### config.mk
export PLATFORM = asap7
export DESIGN_NAME = sweep_accumulator
export DESIGN_NICKNAME = d
export VERILOG_FILES = /design/src/rtl/sweep_accumulator.sv
export SDC_FILE = /design/constraint.sdc
export NUM_CORES = 1
export LEC_CHECK = 0
export BUFFER_PORTS_ARGS = -buffer_cell BUFx2_ASAP7_75t_R
export CORE_UTILIZATION = 63
export CORNER = BC
export CTS_CLUSTER_DIAMETER = 50
export DETAILED_ROUTE_END_ITERATION = 6
export PLACE_DENSITY = 0.83
export SKIP_LAST_GASP = 1
export SLEW_MARGIN = 10
export SYNTH_ARGS = -nofsm -noshare
export SYNTH_HDL_FRONTEND = slang
export SYNTH_SLANG_ARGS = --single-unit
### constraint.sdc
# times in ps, capacitances in fF
create_clock -name clk -period 560 [get_ports clk]
set_input_delay 112 -clock clk [delete_from_list [all_inputs] [get_ports clk]]
set_output_delay 112 -clock clk [all_outputs]
set_load 1 [all_outputs]
### src/rtl/sweep_accumulator.sv
// Sums NPTS-sample sweeps over MEASURES sweeps, then streams the NPTS sums out on valid/ready.
// Samples land in the array 1 cycle after rdreq; sum_valid rises 2 cycles after the final rdreq; outputs hold while sum_ready=0.
module sweep_accumulator #(
  parameter int NPTS     = 11,
  parameter int MEASURES = 100,
  parameter int DATA_W   = 14,
  parameter int ACC_W    = 24
) (
  input  logic              clk,
  input  logic              rst_n,
  input  logic              rdreq,
  input  logic [DATA_W-1:0] fifo_q,
  output logic [ACC_W-1:0]  sum_data,
  output logic [10:0]       sum_point,
  output logic              sum_valid,
  output logic              sum_last,
  input  logic              sum_ready,
  output logic              err_len,
  output logic              overrun
);
  localparam int IDX_W = $clog2(NPTS + 2);
  localparam int CNT_W = (MEASURES > 1) ? $clog2(MEASURES) : 1;

  typedef enum logic {ST_ACC, ST_DUMP} state_t;

  state_t             state_q, state_d;
  logic [IDX_W-1:0]   idx_q, idx_d;
  logic [IDX_W-1:0]   rd_idx_q, rd_idx_d;
  logic [IDX_W-1:0]   eff_idx;
  logic [CNT_W-1:0]   sweep_cnt_q, sweep_cnt_d;
  logic               active_q, active_d;
  logic               err_len_q, err_len_d;
  logic               overrun_q, overrun_d;
  logic               s_valid_q, s_valid_prev_q;
  logic               sweep_start, sweep_end;
  logic [ACC_W-1:0]   acc_q [NPTS];
  logic               acc_we;
  logic [ACC_W-1:0]   acc_wd;

  // The edge that clears s_valid also carries the last sample, so end is seen while s_valid_q is still high.
  assign sweep_start = s_valid_q && !s_valid_prev_q;
  assign sweep_end   = s_valid_q && !rdreq;
  assign eff_idx     = sweep_start ? '0 : idx_q;
  assign acc_wd      = ((sweep_cnt_q == '0) ? '0 : acc_q[eff_idx]) + ACC_W'(fifo_q);

  always_comb begin
    state_d     = state_q;
    idx_d       = idx_q;
    rd_idx_d    = rd_idx_q;
    sweep_cnt_d = sweep_cnt_q;
    active_d    = active_q;
    err_len_d   = err_len_q;
    overrun_d   = overrun_q;
    acc_we      = 1'b0;
    case (state_q)
      ST_ACC: begin
        // A burst that began during DUMP is never active, so its tail is ignored here.
        if (s_valid_q && (sweep_start || active_q)) begin
          active_d = !sweep_end;
          if (eff_idx < IDX_W'(NPTS)) acc_we = 1'b1;
          else                        err_len_d = 1'b1;
          if (eff_idx < IDX_W'(NPTS + 1)) idx_d = eff_idx + 1'b1;
          if (sweep_end) begin
            if (eff_idx != IDX_W'(NPTS - 1)) err_len_d = 1'b1;
            if (sweep_cnt_q == CNT_W'(MEASURES - 1)) begin
              state_d     = ST_DUMP;
              sweep_cnt_d = '0;
              rd_idx_d    = '0;
            end else begin
              sweep_cnt_d = sweep_cnt_q + 1'b1;
            end
          end
        end
      end
      ST_DUMP: begin
        active_d = 1'b0;
        if (sweep_start) overrun_d = 1'b1;
        if (sum_ready) begin
          if (rd_idx_q == IDX_W'(NPTS - 1)) begin
            state_d  = ST_ACC;
            rd_idx_d = '0;
          end else begin
            rd_idx_d = rd_idx_q + 1'b1;
          end
        end
      end
      default: state_d = ST_ACC;
    endcase
  end

  always_ff @(posedge clk) begin
    if (!rst_n) begin
      state_q     <= ST_ACC;
      idx_q       <= '0;
      rd_idx_q    <= '0;
      sweep_cnt_q <= '0;
      active_q    <= 1'b0;
      err_len_q   <= 1'b0;
      overrun_q   <= 1'b0;
    end else begin
      state_q     <= state_d;
      idx_q       <= idx_d;
      rd_idx_q    <= rd_idx_d;
      sweep_cnt_q <= sweep_cnt_d;
      active_q    <= active_d;
      err_len_q   <= err_len_d;
      overrun_q   <= overrun_d;
    end
  end

  // Left running through reset so a burst straddling reset release is not mistaken for a new sweep.
  always_ff @(posedge clk) begin
    s_valid_q      <= rdreq;
    s_valid_prev_q <= s_valid_q;
  end

  always_ff @(posedge clk) begin
    if (acc_we) acc_q[eff_idx] <= acc_wd;
  end

  assign sum_valid = (state_q == ST_DUMP);
  assign sum_point = 11'(rd_idx_q);
  assign sum_last  = sum_valid && (rd_idx_q == IDX_W'(NPTS - 1));
  assign sum_data  = sum_valid ? acc_q[rd_idx_q] : '0;
  assign err_len   = err_len_q;
  assign overrun   = overrun_q;
endmodule
[After elaboration in Yosys (flattened, before gate mapping)]
Memory sizes are Yosys's and may differ from the RTL's. A register that Yosys moved wholly into a read port is not among the register bits.
Index checks and enable logic that the tools add are counted.
Cells by class
  add/sub/neg operators: 4
  $lt $le $gt $ge: 2
  eq/ne operators: 7
  multiplexer cells: 28
  bitwise gates (word level): 1
  reductions and logical operators: 14
Operator list (count)
  24-bit 2-to-1 mux: 2
  4-bit 2-to-1 mux: 8
  24-bit by 14-bit adder with 24-bit output: 1
  1-bit 2-to-1 mux: 14
  4-bit by 1-bit adder with 4-bit output, second input constant: 2
  4-bit less-than comparator, second input constant: 2
  2-bit inequality test, second input constant: 4
  4-bit one-hot mux with 2 select lines: 1
  7-bit by 1-bit adder with 7-bit output, second input constant: 1
  7-bit equality test, second input constant: 1
  7-bit logical NOT: 1
  7-bit 2-to-1 mux: 1
  3-bit AND reduction: 2
  4-bit equality test, second input constant: 1
  1-bit logical AND: 4
  4-bit inequality test, second input constant: 1
  1-bit one-hot mux with 2 select lines: 2
  2-bit AND reduction: 2
  4-bit AND reduction: 1
  1-bit logical NOT: 3
  1-bit logical OR: 1
  1-bit NOT: 1
Word-level totals
  register bits: 21
  bits in writable memories: 264
  bits of input ports: 18
  word-level logic and storage cells: 66
  memories kept: 1
Memories
  acc_q: words 11, width 24, read ports 2, clocked after memory_dff 1, write ports 1, line 36  | logic [ACC_W-1:0] acc_q [NPTS];

[Depth between registers and ports, before layout]
Gate-level depths: netlist (run 1).
  word-level depth: 9
  mapped depth: 18
  depth with buffers taken out: 15

[Least setup slack after synthesis (run 1)]
OpenSTA, ideal clock, no wires.
  path type: register -> register
  from: register s_valid_prev_q
  to: memory acc_q[8][22]
  arrival time: 401.8 ps
  data required time: 544.9 ps
  path slack: 143.1 ps
  cell stages (with the launch flop): 18
  buffers on the path: 2
  period minus slack after synthesis: 416.9 ps
  cells stage by stage: DFFHQNx1 INVx2 BUFx2 OA21x2 AND2x2 AO21x1 OA211x2 INVx1 FAx1 INVx1 MAJx2 AO221x1 AO21x2 OA21x2 OR5x1 XOR2x2 BUFx4f OA21x2
On the way
  word-level cells in the longest chain between the ends: 9
  elaborated cells on any way between the ends: 14
Ends and longest elaborated chain
  start: declaration: line 34  | logic s_valid_q, s_valid_prev_q;
  start signal: assignment: line 114  | s_valid_prev_q <= s_valid_q;
  1-bit logical NOT (*): line 41  | assign sweep_start = s_valid_q && !s_valid_prev_q;
  1-bit logical AND (*): line 41
  parallel branches: the longest is 7 deep, another holds memory 11 x 24 bit
  end: declaration: line 36
Every way passes the cells marked *.

[Final worst setup path (run 1)]
  from: register idx_q[0]
  to: memory acc_q[2][23]
On the way
  word-level cells in the longest chain between the ends: 7
  elaborated cells on any way between the ends: 10
Ends and longest elaborated chain
  start: declaration: line 27  | logic [IDX_W-1:0] idx_q, idx_d;
  start signal: assignment: line 102  | idx_q <= idx_d;
  4-bit 2-to-1 mux (*): line 43  | assign eff_idx = sweep_start ? '0 : idx_q;
  parallel branches: the longest is 6 deep, another holds memory 11 x 24 bit
Marked as above.

==> impl_metrics.env, run 1 <==
export IMPL_status="finished, final reports clean"
export IMPL_vdd_drop_max_mv=4.18
export IMPL_synth_async_sr_flop_share=0
export IMPL_cts_tree="built"
export IMPL_synth_fa_ha_area_frac=0.00660
export IMPL_synth_compound_area_frac=0.332
export IMPL_diodes=0
export IMPL_route_m3_wl_mm=3.48
export IMPL_cp_start_kind="register"
export IMPL_ys_types=49
export IMPL_fin_nets=2164
export IMPL_fin_crit_ps=523
export IMPL_relSlewSlack=0.281
export IMPL_die_height_um=22.7
export IMPL_post_cts_setup_buffers=0
export IMPL_synth_area_leaders="DFFHQNx1 31%, NAND2x1 9.2%, OA211x2 9.0%"
export IMPL_final_util=0.647
export IMPL_ctsResizeCount=0
export IMPL_setup_viol=0
export IMPL_fp_dieArea_um2=514
export IMPL_yosysSeqAreaShare=0.313
export IMPL_pre_cts_ws_ps=51.4
export IMPL_finalHoldViolCount=0
export IMPL_synthFlopType="DFFHQNx1"
export IMPL_layout_setup_ws_ps=36.6
export IMPL_io_pins=57
export IMPL_grt_use_total=0.162
export IMPL_drt_pass1_iter_count=4
export IMPL_synth_xor_area_share=0.0190
export IMPL_drive_gt1_frac=0.360
export IMPL_vias=21200
export IMPL_layout_commonest_cell="DFFHQNx1"
export IMPL_ys_seq_elements=289
export IMPL_synth_comb_area_leader="compound AO/OA/AOI/OAI gates"
export IMPL_hold_class="reg -> reg"
export IMPL_synth_top_area_frac=0.313
export IMPL_pwr_share_seq=0.435
export IMPL_htree_levels=2
export IMPL_grt_pass1_vias=18400
export IMPL_grt_pass1_wl_mm=10.4
export IMPL_hold_buffers=0
export IMPL_port_buffers=49
export IMPL_gp_congestion=0.643
export IMPL_syn_area_um2=269
export IMPL_arrival_ps=590
export IMPL_grt_max_degree=61
export IMPL_dp_hpwl_mm=4.53
export IMPL_finalPower_w=0.00261
export IMPL_overflow=0
export IMPL_die_w_um=22.7
export IMPL_internal_power_w=0.00186
export IMPL_drv_slew=0
export IMPL_ant_nets=0
export IMPL_yosysWarnings=1
export IMPL_worst_slew_pin_slew_ps=230
export IMPL_powerDensity_nw_per_um2=9540
export IMPL_cp_end_kind="register"
export IMPL_critical_path_required_ps=626
export IMPL_start_util=0.637
export IMPL_cellLeakagePower_nw=185
export IMPL_wirelength_mm=7.08
export IMPL_core_rowCount=76
export IMPL_wl_m2_mm=2.23
export IMPL_core_um2=423
export IMPL_insertion_delay_ps=75
export IMPL_timing_final_crit_share=0.935
export IMPL_synth_simple_area_share=0.233
export IMPL_final_cell_mix="285 x DFFHQNx1, 283 x NAND2x1, 211 x AO21x1, 211 x INVx1, 209 x OA211x2"
export IMPL_clock_root_buffer="BUFx4"
export IMPL_via_per_inst=9.12
export IMPL_power_switching_w=0.000751
export IMPL_rsz0062_at_grt="false"
export IMPL_critPathMaxFanout=34
export IMPL_nFillCells=2153
export IMPL_clock_sinks=289
export IMPL_final_seq_area_um2=84.3
export IMPL_areaGrowthSynthToFinish_pct=1.57
export IMPL_p_comb_frac=0.288
export IMPL_wl_per_cell_um=3.05
export IMPL_yosys_area_top_type="DFFHQNx1"
export IMPL_fmaxAchievable_mhz=1910
export IMPL_cts_path_max_buffers=3
export IMPL_drv_cap=0
export IMPL_synthCells=2234
export IMPL_multi_input_area_um2=159
export IMPL_critPathKind="reg -> reg"
export IMPL_drt_initial_drc_count=592
export IMPL_drc=0
export IMPL_switching_share=0.287
export IMPL_cts_buffers=36
export IMPL_wl_m4_mm=1.19
export IMPL_clockPowerShare=0.277
export IMPL_avgSynthCellArea_um2=0.121
export IMPL_path_clk_slew_ps=12
export IMPL_fin_skew_ps=5.33
export IMPL_setup_tns_ps=0
[critical path, stage by stage, from the launching register on]
cell,delay (ps)
DFFHQNx2,66
INVx3,32
OA21x2,62
BUFx3,40
AND2x2,22
AO21x1,16
AO221x1,21
AND3x1,20
OR2x2,31
OR3x1,54
NOR2x1,14
AND4x1,60
OA31x2,36
[Yosys cell counts (all sizes together), types with 41 or more instances]
master    n
OA211   209
OA21    133
BUF     213
AO221    49
NAND2   284
INV     215
NOR2     91
DFFHQN  289
OA31     41
OR3      75
AND2    138
AO21    214
[per-layer routing]
metal  vias up  share of wire  GRT usage
M7           -              0          0
M2       11400           0.31      0.369
M1        7545              -          -
M3        1995           0.49      0.339
M4         219           0.17     0.0495
M6           0        0.00042          0
M5           4          0.025     0.0287
[sequential cells by signal, indices dropped and copies added (netlist names), named ones only]
| name | cells |
|---|---|
| sweep_cnt_q | 7 |
| sum_valid | 1 |
| overrun | 1 |
| active_q | 1 |
| s_valid_q | 1 |
| idx_q | 4 |
| acc_q | 264 |
| err_len | 1 |
| rd_idx_q | 4 |
| s_valid_prev_q | 1 |
[logic make-up after synthesis]
logic type	after synthesis
simple gates	703
xor+xnor	32
buf+inv	428
fa+ha+maj	13
other cells	1
compound gates	768
flops	289
[final cells by class]
class | count | area share
clock inverters | 4 | 0.00117
inverters | 215 | 0.0349
repair buffers | 80 | 0.0238
multi-input cells | 1516 | 0.581
tie cells | 7 | 0.00112
flip-flops and latches | 289 | 0.308
well taps | 152 | 0.0162
clock buffers | 58 | 0.0336
[power groups by stage]
stage | logic (W) | clock network, W | registers, W
floorplan | 0.000694 | 0 | 0.00114
finish | 0.000752 | 0.000723 | 0.00114
global route | 0.000776 | 0.000746 | 0.00114
CTS | 0.000742 | 0.000718 | 0.00113
detailed placement | 0.000740 | 0 | 0.00116
global placement | 0.000729 | 0 | 0.00116
[worst paths after layout]
| path | cells past startpoint | slack (ps) | startpoint | to |
|---|---|---|---|---|
| setup reg to reg | 12 | 37 | idx_q[0]$_SDFFE_PN0P_ | acc_q[2][23]$_DFFE_PP_ |
| hold / removal | 1 | 38 | err_len$_SDFFE_PN0P_ | err_len$_SDFFE_PN0P_ |
| setup / recovery | 12 | 37 | idx_q[0]$_SDFFE_PN0P_ | acc_q[2][23]$_DFFE_PP_ |
| hold reg to reg | 1 | 38 | err_len$_SDFFE_PN0P_ | err_len$_SDFFE_PN0P_ |
[metrics by stage]
step	hold slack, ps	cell area [um2]	cells
after floorplan	35.2	270	2240
after global placement	36.4	264	2259
after detailed placement	36.9	264	2259
after CTS	37.7	274	2321
after global routing	38.7	274	2321
final	37.6	274	2321
Power figures use the tool's default switching activity.
==> inputs of run 2 (changes only) <==
--- a/config.mk
+++ b/config.mk
@@ -11,6 +11,7 @@
 export CTS_CLUSTER_DIAMETER = 50
 export DETAILED_ROUTE_END_ITERATION = 6
 export PLACE_DENSITY = 0.83
+export RECOVER_POWER = 100
 export SKIP_LAST_GASP = 1
 export SLEW_MARGIN = 10
 export SYNTH_ARGS = -nofsm -noshare
==> run 2 against run 1 <==
Effect of this change:
- critical path depth is the same
- utilization is essentially flat
- combinational power barely moved
- via count decreased by 0.45%
- design area is essentially flat
- sequential share of layout area barely moved
- clock power about the same
- first-iteration DRC count rose by 3.4%
- critical path type unchanged
==> impl_metrics.env, run 2 (synthesis results as in run 1) <==
export IMPL_cp_start_kind="register"
export IMPL_hold_class="reg -> reg"
export IMPL_cpLargestDelayFamily="simple AND/OR/NAND/NOR gates"
export IMPL_diodes=0
export IMPL_areaGrowthSynthToFinish_pct=1.52
export IMPL_largest_reg_flops=264
export IMPL_placed_cell_area_um2=264
export IMPL_cts_path_max_buffers=3
export IMPL_nFillCells=2161
export IMPL_fin_nets=2164
export IMPL_drc=0
export IMPL_critical_path_max_stage_delay_ps=66
export IMPL_fp_dieArea_um2=514
export IMPL_use_m3=0.339
export IMPL_port_buffers=49
export IMPL_grt_max_degree=61
export IMPL_io_pins=57
export IMPL_slowest_stage="DFFHQNx2"
export IMPL_finalPower_w=0.00261
export IMPL_largest_register="acc_q"
export IMPL_ctsResizeCount=0
export IMPL_critical_path_buf_inv_count=2
export IMPL_pwr_share_seq=0.436
export IMPL_drv_cap=0
export IMPL_overflow=0
export IMPL_finalHoldViolCount=0
export IMPL_use_m4=0.0495
export IMPL_fin_skew_ps=5.26
export IMPL_largestRegisters="acc_q (264), sweep_cnt_q (7)"
export IMPL_drt_pass1_iter_count=4
export IMPL_cp_end_kind="register"
export IMPL_final_cell_mix="285 x DFFHQNx1, 283 x NAND2x1, 213 x AO21x1"
export IMPL_cellLeakagePower_nw=185
export IMPL_powerDensity_nw_per_um2=9540
export IMPL_path_clk_slew_ps=12
export IMPL_drv_slew=0
export IMPL_setup_viol=0
export IMPL_insertion_delay_ps=75
export IMPL_switching_share=0.287
export IMPL_vias=21100
export IMPL_whs_ps=37.6
export IMPL_critical_path_required_ps=626
export IMPL_busiest_layer="M2"
export IMPL_setup_tns_ps=0
export IMPL_grt_use_total=0.162
export IMPL_wl_per_cell_um=3.05
export IMPL_cts_tree="built"
export IMPL_vdd_drop_max_mv=4.18
export IMPL_critPathMaxFanout=34
export IMPL_fin_crit_ps=532
export IMPL_relSlewSlack=0.276
export IMPL_arrival_ps=599
export IMPL_grt_pass1_wl_mm=10.4
export IMPL_power_switching_w=0.000750
export IMPL_wirelength_mm=7.07
export IMPL_status="finished, final reports clean"
export IMPL_ant_nets=0
export IMPL_hold_buffers=0
export IMPL_layout_commonest_cell="DFFHQNx1"
export IMPL_gp_congestion=0.643
export IMPL_fmaxAchievable_mhz=1880
export IMPL_dp_hpwl_mm=4.53
export IMPL_via_per_inst=9.07
export IMPL_p_comb_frac=0.288
export IMPL_internal_power_w=0.00186
export IMPL_clock_sinks=289
export IMPL_timing_final_crit_share=0.951
export IMPL_core_um2=423
export IMPL_grt_pass1_vias=18400
export IMPL_clock_root_buffer="BUFx4"
export IMPL_cts_buffers=36
export IMPL_worst_slew_pin_slew_ps=232
export IMPL_die_w_um=22.7
export IMPL_core_rowCount=76
export IMPL_drt_initial_drc_count=612
export IMPL_critPathKind="reg -> reg"
export IMPL_die_height_um=22.7
export IMPL_post_cts_setup_buffers=0
export IMPL_crit_chain="INVx3, OA21x2, BUFx2, AND2x2, AO21x1, AO221x1, AND3x1, OR2x2, OR3x1, NOR2x1, AND4x1, OA31x2"
export IMPL_drive_gt1_frac=0.359
export IMPL_start_util=0.637
export IMPL_grt_use_m2=0.369
export IMPL_clockPowerShare=0.277
export IMPL_rsz0062_at_grt="false"
export IMPL_htree_levels=2
export IMPL_fin_area_um2=274
==> run 2: cell count changes in the layout (fill, tap and decap cells not counted) <==
cell,delta
AO21x2,-2
BUFx3,-9
AO21x1,+2
BUFx2,+9
==> run 2: metrics by stage <==
stage,util,worst slack (ps),cells
floorplan,-,143,2240
global placement,0.624,58.8,2259
detailed placement,0.624,51.4,2259
CTS,0.647,54.0,2321
global route,0.646,21.6,2321
finish,0.646,27.7,2321
==> run 2: routing by layer <==
layer  wire, um  up-vias
M1            -     7545
M2         2180    11200
M3         3480     2099
M4         1230      226
M5          180        2
M6            0        0
M7            0        -
==> run 2: area by class of cell <==
cell class,count,area (um2),area share
clock buffers,58,9.19,0.0336
clock inverters,4,0.321,0.00117
inverters,215,9.55,0.0349
multi-input cells,1516,159,0.581
flip-flops and latches,289,84.3,0.308
well taps,152,4.43,0.0162
tie cells,7,0.306,0.00112
repair buffers,80,6.39,0.0233
==> run 2: power groups by stage <==
stage	Clock (W)	Sequential (W)	Combinational, W
floorplan	0	0.00114	0.000694
global placement	0	0.00116	0.000729
detailed placement	0	0.00116	0.000740
CTS	0.000718	0.00113	0.000742
global route	0.000746	0.00114	0.000775
finish	0.000722	0.00114	0.000751
==> run 2: worst paths after layout <==
path	slack, ps	depth (start not counted)	endpoint	startpoint
max reg2reg	28	12	acc_q[2][23]$_DFFE_PP_	idx_q[0]$_SDFFE_PN0P_
min	38	1	err_len$_SDFFE_PN0P_	err_len$_SDFFE_PN0P_
min reg2reg	38	1	err_len$_SDFFE_PN0P_	err_len$_SDFFE_PN0P_
max	28	12	acc_q[2][23]$_DFFE_PP_	idx_q[0]$_SDFFE_PN0P_
==> inputs of run 3 (changes only) <==
--- a/config.mk
+++ b/config.mk
@@ -6,11 +6,12 @@
 export NUM_CORES = 1
 export LEC_CHECK = 0
 export BUFFER_PORTS_ARGS = -buffer_cell BUFx2_ASAP7_75t_R
-export CORE_UTILIZATION = 63
+export CORE_UTILIZATION = 64
 export CORNER = BC
+export CTS_BUF_LIST = BUFx4_ASAP7_75t_R
 export CTS_CLUSTER_DIAMETER = 50
 export DETAILED_ROUTE_END_ITERATION = 6
-export PLACE_DENSITY = 0.83
+export PLACE_DENSITY = 0.84
 export RECOVER_POWER = 100
 export SKIP_LAST_GASP = 1
 export SLEW_MARGIN = 10
==> run 3 against run 2 <==
Effect of this change:
- largest cell class unchanged
- die area is 1.4% lower
- flip-flop and latch count unchanged
- worst hold slack worse by 0.28 ps
- global-route usage up 0.51 points
==> impl_metrics.env, run 3 (synthesis results as in run 1) <==
export IMPL_status="finished, final reports clean"
export IMPL_ant_nets=0
export IMPL_layout_commonest_cell="DFFHQNx1"
export IMPL_finalHoldViolCount=0
export IMPL_insertion_delay_ps=78
export IMPL_fmaxAchievable_mhz=1860
export IMPL_overflow=0
export IMPL_worst_slew_pin_slew_ps=251
export IMPL_hold_buffers=0
export IMPL_timing_final_crit_share=0.958
export IMPL_diodes=0
export IMPL_arrival_ps=603
export IMPL_grt_max_degree=55
export IMPL_cp_start_kind="register"
export IMPL_grt_use_total=0.167
export IMPL_largest_reg_flops=264
export IMPL_io_pins=57
export IMPL_drt_initial_drc_count=691
export IMPL_critPathKind="reg -> reg"
export IMPL_final_cell_mix="285 x DFFHQNx1, 283 x NAND2x1, 213 x AO21x1"
export IMPL_pre_cts_ws_ps=40.6
export IMPL_wl_per_cell_um=3.09
export IMPL_die_height_um=22.5
export IMPL_layout_setup_ws_ps=23.3
export IMPL_ctsResizeCount=0
export IMPL_drive_gt1_frac=0.366
export IMPL_core_um2=414
export IMPL_vdd_drop_max_mv=3.05
export IMPL_grt_pass1_vias=18400
export IMPL_via_per_inst=9.20
export IMPL_critical_path_required_ps=627
export IMPL_clock_sinks=289
export IMPL_clock_root_buffer="BUFx4"
export IMPL_path_clk_slew_ps=13
export IMPL_rsz0062_at_grt="false"
export IMPL_areaGrowthSynthToFinish_pct=1.01
export IMPL_gp_congestion=0.620
export IMPL_cellLeakagePower_nw=182
export IMPL_drv_cap=0
export IMPL_fin_nets=2179
export IMPL_cts_buffers=51
export IMPL_setup_tns_ps=0
export IMPL_vias=21600
export IMPL_setup_viol=0
export IMPL_core_rowCount=75
export IMPL_drt_pass1_iter_count=5
export IMPL_hold_class="reg -> reg"
export IMPL_drc=0
export IMPL_wirelength_mm=7.24
export IMPL_cts_tree="built"
export IMPL_fin_crit_ps=537
export IMPL_fp_dieArea_um2=507
export IMPL_grt_pass1_wl_mm=10.6
export IMPL_dp_hpwl_mm=4.57
export IMPL_post_cts_setup_buffers=0
export IMPL_relSlewSlack=0.217
export IMPL_cp_end_kind="register"
export IMPL_fin_skew_ps=5.16
export IMPL_powerDensity_nw_per_um2=9230
export IMPL_largest_register="acc_q"
export IMPL_port_buffers=49
export IMPL_start_util=0.650
export IMPL_cts_path_max_buffers=3
export IMPL_die_w_um=22.5
export IMPL_drv_slew=0
export IMPL_critPathMaxFanout=33
export IMPL_largestRegisters="acc_q (264), sweep_cnt_q (7)"
export IMPL_htree_levels=2
-- run 3: changes by cell type in the layout (fill, tap and decap cells not counted), sizes merged --
cell  previous run  this run
INV            219       227
BUF            138       155
-- run 3: layout make-up --
type,instances,area (um2)
inverter,215,9.54
tap,150,4.37
timing repair buffer,80,6.24
clock inverter,12,0.714
tie,7,0.306
fill,2133,142
multi-input combinational,1516,159
sequential,289,84.3
clock buffer,75,7.65
-- run 3: worst max-delay path, stage by stage (launching register included) --
cell and delay, ps:
DFFHQNx2 67, INVx3 39, OA211x2 69, AO222x2 39, AO33x2 29, OR2x2 23
XOR2x2 28, AND2x2 16, AO21x1 16, AO21x1 21, AO32x1 49, AND4x1 70
OA31x2 36
-- run 3: path summary, 6_finish.rpt --
check                                           start                endpoint  slack (ps)  depth (start not counted)
worst max-delay path            idx_q[0]$_SDFFE_PN0P_  acc_q[2][23]$_DFFE_PP_          23                         12
worst max register to register  idx_q[0]$_SDFFE_PN0P_  acc_q[2][23]$_DFFE_PP_          23                         12
worst min register to register   err_len$_SDFFE_PN0P_    err_len$_SDFFE_PN0P_          37                          1
worst min-delay path             err_len$_SDFFE_PN0P_    err_len$_SDFFE_PN0P_          37                          1
-- run 3: stage by stage --
stage | area (um2) | cells | power (W) | hold slack [ps] | utilization
after global placement | 264 | 2257 | 0.00189 | 37.4 | 0.638
after global routing | 272 | 2344 | 0.00257 | 34.6 | 0.657
after detailed placement | 264 | 2257 | 0.00190 | 36.4 | 0.638
final | 272 | 2344 | 0.00251 | 37.3 | 0.657
after CTS | 273 | 2344 | 0.00249 | 37.1 | 0.658
after floorplan | 270 | 2240 | 0.00183 | 35.2 | -
-- run 3: power by group --
part,leakage (nW),internal [W],switching (W)
registers,46.4,0.00101,0.000131
logic,130,0.000433,0.000317
clock network,6.12,0.000322,0.000303
total,182,0.00176,0.000750
-- run 3: layer usage --
layer / GRT usage / vias to the layer above / wire length [um]
M1: - / 7585 / -
M2: 0.392 / 11300 / 2210
M3: 0.330 / 2382 / 3370
M4: 0.0610 / 278 / 1440
M5: 0.0324 / 10 / 221
M6: 0 / 2 / 5
M7: 0 / - / 0
